**src/rtl/load_store_unit_pkg.sv**
```systemverilog
// load_store_unit_pkg: shared operation codes, FSM states and helpers for the load/store unit.
package load_store_unit_pkg;
  typedef enum logic [1:0] {MEM_LW, MEM_LBU, MEM_SW, MEM_SB} mem_op_e;
  typedef enum logic [2:0] {IDLE, REQ, WAIT, DONE, ERR} lsu_state_e;
  localparam int MEM_TIMEOUT_DEFAULT = 255;
  function automatic logic is_store(mem_op_e op);
    return op == MEM_SW || op == MEM_SB;
  endfunction
  function automatic logic misaligned(mem_op_e op, logic [1:0] off);
    return (op == MEM_LW || op == MEM_SW) && off != 2'b00;
  endfunction
endpackage

```
**src/rtl/load_store_unit_byte_lane_mux.sv**
```systemverilog
// byte_lane_mux: selects a load byte (zero-extended) and replicates a store byte across all lanes.
module byte_lane_mux (
  input  logic [31:0] rdata_i,
  input  logic [1:0]  sel_i,
  input  logic [7:0]  wbyte_i,
  output logic [31:0] rbyte_o,
  output logic [31:0] wrep_o
);
  assign rbyte_o = {24'b0, rdata_i[{sel_i, 3'b000} +: 8]};
  assign wrep_o  = {4{wbyte_i}};
endmodule

```
**src/rtl/load_store_unit.sv**
```systemverilog
// load_store_unit: single-outstanding data-memory access FSM with byte lanes and a load timeout.
module load_store_unit
  import load_store_unit_pkg::*;
#(
  parameter int TIMEOUT_CYCLES = MEM_TIMEOUT_DEFAULT
) (
  input  logic        clk,
  input  logic        reset,
  input  logic        valid_i,
  input  mem_op_e     op_i,
  input  logic [31:0] addr_i,
  input  logic [31:0] wdata_i,
  output logic        ready_o,
  output logic        stall_o,
  output logic        mem_req_o,
  output logic        mem_we_o,
  output logic [31:0] mem_addr_o,
  output logic [31:0] mem_wdata_o,
  output logic [3:0]  mem_be_o,
  input  logic        mem_gnt_i,
  input  logic        mem_rvalid_i,
  input  logic [31:0] mem_rdata_i,
  output logic        done_o,
  output logic [31:0] load_data_o,
  output logic        err_o
);
  lsu_state_e  state_q, state_d;
  mem_op_e     op_q, op_d;
  logic [31:0] addr_q, addr_d, wdata_q, wdata_d, load_data_q, load_data_d;
  logic [7:0]  cnt_q, cnt_d;
  logic [31:0] rbyte, wrep;
  byte_lane_mux u_lanes (
    .rdata_i(mem_rdata_i),
    .sel_i  (addr_q[1:0]),
    .wbyte_i(wdata_q[7:0]),
    .rbyte_o(rbyte),
    .wrep_o (wrep)
  );
  always_comb begin
    state_d     = state_q;
    op_d        = op_q;
    addr_d      = addr_q;
    wdata_d     = wdata_q;
    cnt_d       = cnt_q;
    load_data_d = load_data_q;
    case (state_q)
      IDLE: if (valid_i) begin
        op_d    = op_i;
        addr_d  = addr_i;
        wdata_d = wdata_i;
        state_d = misaligned(op_i, addr_i[1:0]) ? ERR : REQ;
      end
      REQ: if (mem_gnt_i) begin
        state_d = is_store(op_q) ? DONE : WAIT;
        cnt_d   = '0;
      end
      WAIT: if (mem_rvalid_i) begin
        load_data_d = op_q == MEM_LW ? mem_rdata_i : rbyte;
        state_d     = DONE;
      end else if (cnt_q == 8'(TIMEOUT_CYCLES - 1)) begin
        state_d = ERR;
      end else begin
        cnt_d = cnt_q + 8'd1;
      end
      default: state_d = IDLE;
    endcase
  end
  always_ff @(posedge clk) begin
    if (reset) begin
      state_q     <= IDLE;
      op_q        <= MEM_LW;
      addr_q      <= '0;
      wdata_q     <= '0;
      cnt_q       <= '0;
      load_data_q <= '0;
    end else begin
      state_q     <= state_d;
      op_q        <= op_d;
      addr_q      <= addr_d;
      wdata_q     <= wdata_d;
      cnt_q       <= cnt_d;
      load_data_q <= load_data_d;
    end
  end
  assign ready_o     = state_q == IDLE;
  assign stall_o     = (valid_i && state_q == IDLE) || state_q == REQ || state_q == WAIT;
  assign mem_req_o   = state_q == REQ;
  assign mem_we_o    = is_store(op_q);
  assign mem_addr_o  = {addr_q[31:2], 2'b00};
  assign mem_be_o    = op_q == MEM_SB ? 4'b0001 << addr_q[1:0] : 4'b1111;
  assign mem_wdata_o = op_q == MEM_SB ? wrep : wdata_q;
  assign done_o      = state_q == DONE;
  assign err_o       = state_q == ERR;
  assign load_data_o = load_data_q;
endmodule

```
**config.mk**
```make
export PLATFORM = ihp-sg13g2
export DESIGN_NAME = load_store_unit
export DESIGN_NICKNAME = d
export VERILOG_FILES = /design/src/rtl/load_store_unit_pkg.sv /design/src/rtl/load_store_unit_byte_lane_mux.sv /design/src/rtl/load_store_unit.sv
export SDC_FILE = /design/constraint.sdc
export NUM_CORES = 1
export LEC_CHECK = 0
export ABC_AREA = 1
export BUFFER_PORTS_ARGS = -buffer_cell sg13g2_buf_1
export CAP_MARGIN = 30
export CELL_PAD_IN_SITES_DETAIL_PLACEMENT = 0
export CELL_PAD_IN_SITES_GLOBAL_PLACEMENT = 2
export CORE_MARGIN = 25
export CORE_UTILIZATION = 35
export DETAILED_ROUTE_END_ITERATION = 7
export PLACE_DENSITY_LB_ADDON = 0.1
export SYNTH_ARGS = -nofsm -noshare
export SYNTH_HDL_FRONTEND = slang
export SYNTH_HIERARCHICAL = 1
export SYNTH_SLANG_ARGS = --single-unit
```
**constraint.sdc**
```tcl
create_clock -name clk -period 2.71 [get_ports clk]
set_input_delay 0.542 -clock clk [delete_from_list [all_inputs] [get_ports clk]]
set_output_delay 0.542 -clock clk [all_outputs]
set_load 0.005 [all_outputs]
```
==> flow_summary.ini, run 1 <==
[outcome]
status = complete, but fails checks
violations = fanout limit

[route]
drt_wl_total_um = 28100
ant_nets = 0
viasPerCell = 4.99
vias = 5542
route.metal4.wl_um = 200
drt-initial-drc-count = 251
drc = 0
metal3_length_um = 13000
firstDrtPassIters = 4
wl_metal2_um = 14900
wl_per_cell_um = 25.3

[synth]
synth_area_um2 = 11500
synthFlopType = dfrbpq_1
syn_avg_cell_area_um2 = 13.9
synth_cell_types = 26
synth.area.top_cells = dfrbpq_1, a21oi_1, o21ai_1
ys_ff_latch = 109
ys_seq_area_share_pct = 46.6
ys_warn_count = 4
netlist_top_cells_count = a21oi_1, buf_1, dfrbpq_1
synth_top_area_share_pct = 46.6
synthCells = 824
post-synth-top-area-cell = dfrbpq_1
synth_most_common_cell = a21oi_1

[timing]
tightest_slew_ns = 0.308
fin_ws_ns = 0.656
finalSetupViolCount = 0
slew_headroom_pct = 87.7
hold_viol = 0
layout_min_cycle_time_ns = 2.05
finClkSkew_ns = 0.00308
rsz0062_at_grt = no
drv_fanout = 1
slew_viol_final = 0
period_share_pct = 75.8
whs_ns = 0.281
fmax_mhz = 487
fin_setup_tns_ns = 0

[placed_design]
dp_slack_ns = 0.898
post-dp-hpwl_um = 23700
gp_congestion = 0.553
numPortBuffers = 206

[setup_path]
start_kind = register
cp_slowest_cell = nand2_1
worstPathRequired_ns = 2.17
end_kind = primary output
crit_arrival_ns = 1.51
slowest_delay_ns = 0.26
crit_chain = nand2_1 > buf_1 > buf_1 > buf_1 > a21oi_1 > buf_1
cp_common_cell = buf_1
path_max_fanout = 8
path_class = register to primary output

[finish]
regArea_um2 = 5340
n_fill_cell = 2121
multi_input_area_um2 = 4260
n_antenna_cell = 0
drive_gt1_share_pct = 4.23
area_growth_pct = 21.1
final_nets = 1213

[clocking]
cts_buffers = 17
root_buffer = buf_8
clk_latency_ns = 0.30
clockBufferDepth = 2
path_clk_slew_ns = 0.03
ctsHtreeMaxLevel = 4
hold_buffers = 0
clock-sinks = 109
postCtsSetupBuffers = 0
postCtsResizedCells = 0
cts_tree = built

[global_route]
grt_pass1_wl_um = 41900
grt_max_degree = 17
grt.total_usage_pct = 7.05
overflow = 0
grt_pass1_vias = 5928
antenna_found_initial = 0

[pwr]
ir_drop_mv = 4.07
p_leak_nw = 1170
power_density_nw_per_um2 = 348

[min_path]
hp-class = register to register

[die]
std_cell_rows = 47
core_area_um2 = 32000
die_area_um2 = 53300
io_pins = 209
fp.dieH_um = 231
dieWidth_um = 231
start_util_pct = 35.8
tap_cells = 0

[flow_run]
max_cap_violations = 0
[area by class of cell]
class,instances,area share [%]
Multi-Input combinational cell,486,30.7
Sequential cell,109,38.5
Clock inverter,3,0.118
Clock buffer,17,5.40
Inverter,83,3.64
Tie cell,135,7.07
Timing Repair Buffer,278,14.6
[layer usage]
metal	up-vias	track usage [%]	share of wire (%)
Metal2	2399	16.8	53
Metal4	2	0	0.71
Metal1	3114	-	-
Metal5	-	0	0.046
Metal3	27	11.9	46
[worst paths after layout]
kind,start,to,slack (ns),cells past startpoint
max,op_q[1],mem_wdata_o[15],0.66,6
min,cnt_q[3],cnt_q[3],0.28,2
max reg2reg,state_q[0],wdata_q[20],1.05,8
min reg2reg,cnt_q[3],cnt_q[3],0.28,2
[registers in the layout (all words and copies together) (netlist names)]
register	count
load_data_o	32
state_q	3
cnt_q	8
wdata_q	32
addr_q	32
op_q	2
[where the power goes]
part           switching, mW  internal [mW]
sequential            0.0820           2.47
clock                  0.486          0.888
combinational          0.563          0.335
[logic make-up after synthesis]
logic type      share of synthesized area, %
compound gates                          22.0
other cells                            0.190
flops                                   46.6
simple gates                            15.2
buf+inv                                 16.0
[cell usage in the layout, fill, tap and decap left out, drive strengths merged, types with 26 or more instances in the layout]
cell | netlist | routed
tiehi | 1 | 109
a21oi | 172 | 172
nor2b | 53 | 53
o21ai | 106 | 106
buf | 143 | 295
tielo | 2 | 26
nand2 | 79 | 79
nor2 | 55 | 55
inv | 83 | 86
dfrbpq | 109 | 109
[metrics by stage]
step | instance area [um^2] | total power, mW | cells | utilization [%]
detailed placement | 13100 | 3.49 | 1091 | 41.0
global placement | 13100 | 3.49 | 1091 | 41.0
global route | 13900 | 5.08 | 1111 | 43.4
CTS | 13900 | 4.89 | 1111 | 43.4
finish | 13900 | 4.82 | 1111 | 43.4
floorplan | 12400 | 3.26 | 956 | -
[critical path, delay by kind of cell, from the launching register on]
family                 cells  cell delay, ns
and+or+nand+nor            1            0.26
buffers and inverters      4            0.60
DFF                        1            0.25
AOI/OAI and AO/OA          1            0.09
Power figures use the tool's default switching activity.
==> inputs of run 2 (changes only) <==
--- a/config.mk
+++ b/config.mk
@@ -11,7 +11,7 @@
 export CELL_PAD_IN_SITES_DETAIL_PLACEMENT = 0
 export CELL_PAD_IN_SITES_GLOBAL_PLACEMENT = 2
 export CORE_MARGIN = 25
-export CORE_UTILIZATION = 35
+export CORE_UTILIZATION = 32
 export DETAILED_ROUTE_END_ITERATION = 7
 export PLACE_DENSITY_LB_ADDON = 0.1
 export SYNTH_ARGS = -nofsm -noshare
==> constraint.sdc (replaced) <==
create_clock -name clk -period 2.03 [get_ports clk]
set_input_delay 0.406 -clock clk [delete_from_list [all_inputs] [get_ports clk]]
set_output_delay 0.406 -clock clk [all_outputs]
set_load 0.005 [all_outputs]
==> run 2 against run 1 <==
Net effect: the run still ends with fanout limit unresolved; core utilization is 3.4 points lower; sequential power increased by 34%; worst setup slack worse by 0.38 ns; critical endpoint is now mem_wdata_o[20]; clock-buffer cell count unchanged.
==> flow_summary.ini, run 2 (synthesized netlist as in run 1, its figures left out) <==
[global_route]
grt.total_usage_pct = 6.84
grt_pass1_wl_um = 43400
top_usage_layer = Metal2
grtUsagemetal4_pct = 0
antenna_found_initial = 0
grtUsagemetal2_pct = 16.0
use_metal3_pct = 11.8
overflow = 0
grt_pass1_vias = 5880
grt_max_degree = 17

[pwr]
pwr-share-seq_pct = 52.7
p_sw_share_pct = 23.6
combinationalPowerShare_pct = 18.9
ir_drop_mv = 5.61
intPower_mw = 4.94
p_sw_mw = 1.53
pwr-share-clk_pct = 28.4
p_leak_nw = 1350
power_density_nw_per_um2 = 463

[die]
core_area_um2 = 34900
dieWidth_um = 239
std_cell_rows = 49
fp.dieH_um = 239
start_util_pct = 32.8
tap_cells = 0
io_pins = 209
die_area_um2 = 57200

[min_path]
worstHoldStart = addr_q[13]
hp-class = register to register

[route]
ant_nets = 0
vias = 5576
drt_wl_total_um = 29500
drt-initial-drc-count = 207
drc = 0
wl_per_cell_um = 26.3
firstDrtPassIters = 6
viasPerCell = 4.96

[clocking]
cts_tree = built
clock-sinks = 109
path_clk_slew_ns = 0.03
clockBufferDepth = 2
hold_buffers = 0
root_buffer = buf_8
clk_latency_ns = 0.31
ctsHtreeMaxLevel = 4
cts_buffers = 17

[timing]
period_share_pct = 86.4
finClkSkew_ns = 0.00637
hold_viol = 0
slew_viol_final = 0
fmax_mhz = 570
layout_min_cycle_time_ns = 1.75
drv_fanout = 1
rsz0062_at_grt = no
tightest_slew_ns = 0.431
fin_setup_tns_ns = 0
finalSetupViolCount = 0
slew_headroom_pct = 82.8
fin_ws_ns = 0.277

[setup_path]
cp_common_cell = buf_1
r2r_start = state_q[0]
worstPathRequired_ns = 1.62
crit_arrival_ns = 1.35
crit_chain = nand2_2 > buf_1 > buf_1 > buf_1 > nor2_1 > a21oi_1 > buf_1
worstSetupStartpoint = op_q[1]
start_kind = register
cp_slowest_cell = dfrbpq_1
path_class = register to primary output
path_max_fanout = 8
slowest_delay_ns = 0.27
end_kind = primary output

[finish]
n_fill_cell = 2346
final_cell_area_um2 = 14000
final_common_cell = buf_1
drive_gt1_share_pct = 4.98
final_cell_mix = buf_1, a21oi_1, dfrbpq_1, tiehi, o21ai_1
final_cells = 1124
area_growth_pct = 22.1
n_antenna_cell = 0
final_nets = 1226
regArea_um2 = 5340
multi_input_area_um2 = 4260

[placed_design]
gp_congestion = 0.556
dpl.cell_count = 1104
dp_slack_ns = 0.465
placed_area_um2 = 13200
post-dp-hpwl_um = 25000
numPortBuffers = 206

[outcome]
status = complete, but fails checks
violations = fanout limit

[flow_run]
max_cap_violations = 0
run 2: cell types whose count changed in the layout (fill, tap and decap cells not counted), sizes merged:
| cell | change |
|---|---|
| buf | +13 |
run 2: layout make-up:
type                       count  area share, %
multi-input combinational    486           30.5
tie                          135           7.01
inverter                      83           3.61
timing repair buffer         291           15.2
clock inverter                 3          0.117
clock buffer                  17           5.36
sequential                   109           38.2
run 2: path summary, 6_finish.rpt:
| check | end | slack [ns] | cells after the start |
|---|---|---|---|
| worst max-delay path | mem_wdata_o[20] | 0.28 | 7 |
| worst min-delay path | addr_q[13] | 0.28 | 2 |
| worst max register to register | wdata_q[16] | 0.62 | 7 |
| worst min register to register | addr_q[13] | 0.28 | 2 |
run 2: what timing repair did:
| action | CTS | global route |
|---|---|---|
| resized for setup | 0 | 1 |
| setup buffers | 0 | 0 |
| setup endpoints to repair | 0 | 1 |
run 2: critical path: cells and delay by family, from the launching register on:
family | cells | cell delay (ns)
buffers and inverters | 4 | 0.51
and+or+nand+nor | 2 | 0.21
DFF | 1 | 0.27
AOI/OAI and AO/OA | 1 | 0.04
run 2: power by group through the flow:
stage | registers (mW) | logic (mW) | clock network [mW]
finish | 3.41 | 1.22 | 1.84
global route | 3.43 | 1.42 | 1.97
CTS | 3.41 | 1.26 | 1.89
detailed placement | 3.44 | 1.25 | 0
global placement | 3.44 | 1.26 | 0
floorplan | 3.39 | 0.962 | 0
run 2: through the flow:
step	util (%)	hold slack, ns	total power, mW
after floorplan	-	0.262	4.35
after global placement	37.8	0.273	4.70
after detailed placement	37.8	0.277	4.70
after CTS	40.0	0.259	6.57
after global routing	40.0	0.261	6.83
final	40.0	0.281	6.47
run 2: layer usage:
| metal | wire length (um) | share of wire [%] |
|---|---|---|
| Metal2 | 15300 | 52 |
| Metal3 | 14200 | 48 |
| Metal4 | 78 | 0.26 |
| Metal5 | 0 | 0 |
==> inputs of run 3 (changes only) <==
--- a/config.mk
+++ b/config.mk
@@ -8,12 +8,10 @@
 export ABC_AREA = 1
 export BUFFER_PORTS_ARGS = -buffer_cell sg13g2_buf_1
 export CAP_MARGIN = 30
-export CELL_PAD_IN_SITES_DETAIL_PLACEMENT = 0
-export CELL_PAD_IN_SITES_GLOBAL_PLACEMENT = 2
 export CORE_MARGIN = 25
-export CORE_UTILIZATION = 32
+export CORE_UTILIZATION = 50
 export DETAILED_ROUTE_END_ITERATION = 7
-export PLACE_DENSITY_LB_ADDON = 0.1
+export PLACE_DENSITY = 0.78
 export SYNTH_ARGS = -nofsm -noshare
 export SYNTH_HDL_FRONTEND = slang
 export SYNTH_HIERARCHICAL = 1
==> run 3 against run 2 <==
Net effect: the run still ends with fanout limit unresolved; non-clock buffer count is 7 lower; die area shrank 29%; clock-buffer cell count is the same; sequential power barely moved; critical path type unchanged; critical endpoint is now mem_wdata_o[19]; largest cell class unchanged.
==> flow_summary.ini, run 3 (synthesized netlist as in run 1, its figures left out) <==
[outcome]
status = complete, but fails checks
violations = fanout limit

[global_route]
grt.total_usage_pct = 8.44
grt_pass1_vias = 5744
antenna_found_initial = 0
grt_max_degree = 17
overflow = 0
grt_pass1_wl_um = 38300

[clocking]
path_clk_slew_ns = 0.03
cts_tree = built
clk_latency_ns = 0.30
hold_buffers = 0
clockBufferDepth = 2
ctsHtreeMaxLevel = 4
root_buffer = buf_8
postCtsResizedCells = 0
clock-sinks = 109
cts_buffers = 17
postCtsSetupBuffers = 0

[finish]
final_cells = 1117
final_cell_area_um2 = 13900
n_antenna_cell = 0
final_cell_mix = buf_1, a21oi_1, dfrbpq_1, tiehi, o21ai_1
final_common_cell = buf_1
postLayoutCoreUtil_pct = 62.7
final_nets = 1219
drive_gt1_share_pct = 4.66
area_growth_pct = 21.6

[timing]
finalSetupViolCount = 0
whs_ns = 0.280
fmax_mhz = 618
drv_fanout = 1
layout_min_cycle_time_ns = 1.62
tightest_slew_ns = 0.401
slew_viol_final = 0
period_share_pct = 79.8
slew_headroom_pct = 84.0
fin_ws_ns = 0.411
rsz0062_at_grt = no
finClkSkew_ns = 0.00252
hold_viol = 0
fin_setup_tns_ns = 0

[setup_path]
worstPathRequired_ns = 1.62
r2r-end = wdata_q[11]
crit_arrival_ns = 1.21
start_kind = register
worstRegToRegCells = 7
r2r_start = state_q[0]
path_class = register to primary output
rrSetupSlack_ns = 0.60
path_max_fanout = 8
crit_path_end = mem_wdata_o[19]
worstSetupStartpoint = op_q[1]
end_kind = primary output

[route]
firstDrtPassIters = 4
drc = 0
ant_nets = 0
viasPerCell = 4.98
drt-initial-drc-count = 378
vias = 5560
drt_wl_total_um = 25400
wl_per_cell_um = 22.8

[pwr]
fin_total_pwr_mw = 6.38
ir_drop_mv = 7.90
power_density_nw_per_um2 = 458
combinationalPowerShare_pct = 18.8
pwr-share-seq_pct = 53.4
intPower_mw = 4.93
p_leak_nw = 583
p_sw_share_pct = 22.7
pwr-share-clk_pct = 27.9
p_sw_mw = 1.45

[placed_design]
dp_slack_ns = 0.587
placed_area_um2 = 13200
dpl.cell_count = 1097
gp_congestion = 0.551
numPortBuffers = 206
post-dp-hpwl_um = 21900

[die]
dieWidth_um = 201
start_util_pct = 51.5
io_pins = 209
core_area_um2 = 22200
die_area_um2 = 40500
tap_cells = 0
fp.dieH_um = 201
std_cell_rows = 39

[flow_run]
max_cap_violations = 0

[min_path]
hp-class = register to register
## run 3: cell count changes in the layout (fill, tap and decap cells not counted)
cell / previous run / this run
buf_4: 0 / 2
buf_2: 9 / 4
nand2_1: 63 / 64
buf_1: 282 / 278
nand2_2: 16 / 15
## run 3: cell type report
class,count,area (um^2)
Inverter,83,504
Timing Repair Buffer,284,2080
Tie cell,135,980
Multi-Input combinational cell,486,4260
Fill cell,1214,8290
Clock inverter,3,16.3
Sequential cell,109,5340
Clock buffer,17,749
## run 3: metal layers
layer	up-vias	global-route usage, %	wire length [um]
Metal4	2	0	445
Metal2	2362	21.4	13600
Metal1	3110	-	-
Metal5	-	0	7
Metal3	86	13.2	11400
## run 3: how the worst min path moves through the flow
stage | end | from | slack (ns) | depth (start not counted)
5_1_grt | addr_q[14] | addr_i[14] | 0.28 | 3
3_5_place_dp | cnt_q[3] | cnt_q[3] | 0.27 | 2
2_1_floorplan | cnt_q[3] | cnt_q[3] | 0.26 | 2
6_report | cnt_q[3] | cnt_q[3] | 0.28 | 2
4_1_cts | addr_q[26] | addr_i[26] | 0.27 | 3
3_3_place_gp | addr_q[4] | addr_q[4] | 0.27 | 2
## run 3: power by group through the flow
stage	logic (mW)	clock network, mW	registers [mW]
detailed placement	1.20	0	3.44
global route	1.37	1.88	3.43
floorplan	0.962	0	3.39
finish	1.20	1.78	3.41
global placement	1.19	0	3.43
CTS	1.21	1.82	3.41
## run 3: worst max-delay path, stage by stage, from the launching register on
cell and delay [ns]:
dfrbpq_1 0.21, nand2_1 0.17, buf_1 0.18, buf_1 0.14, nor2_1 0.08, a21oi_1 0.04
buf_1 0.09
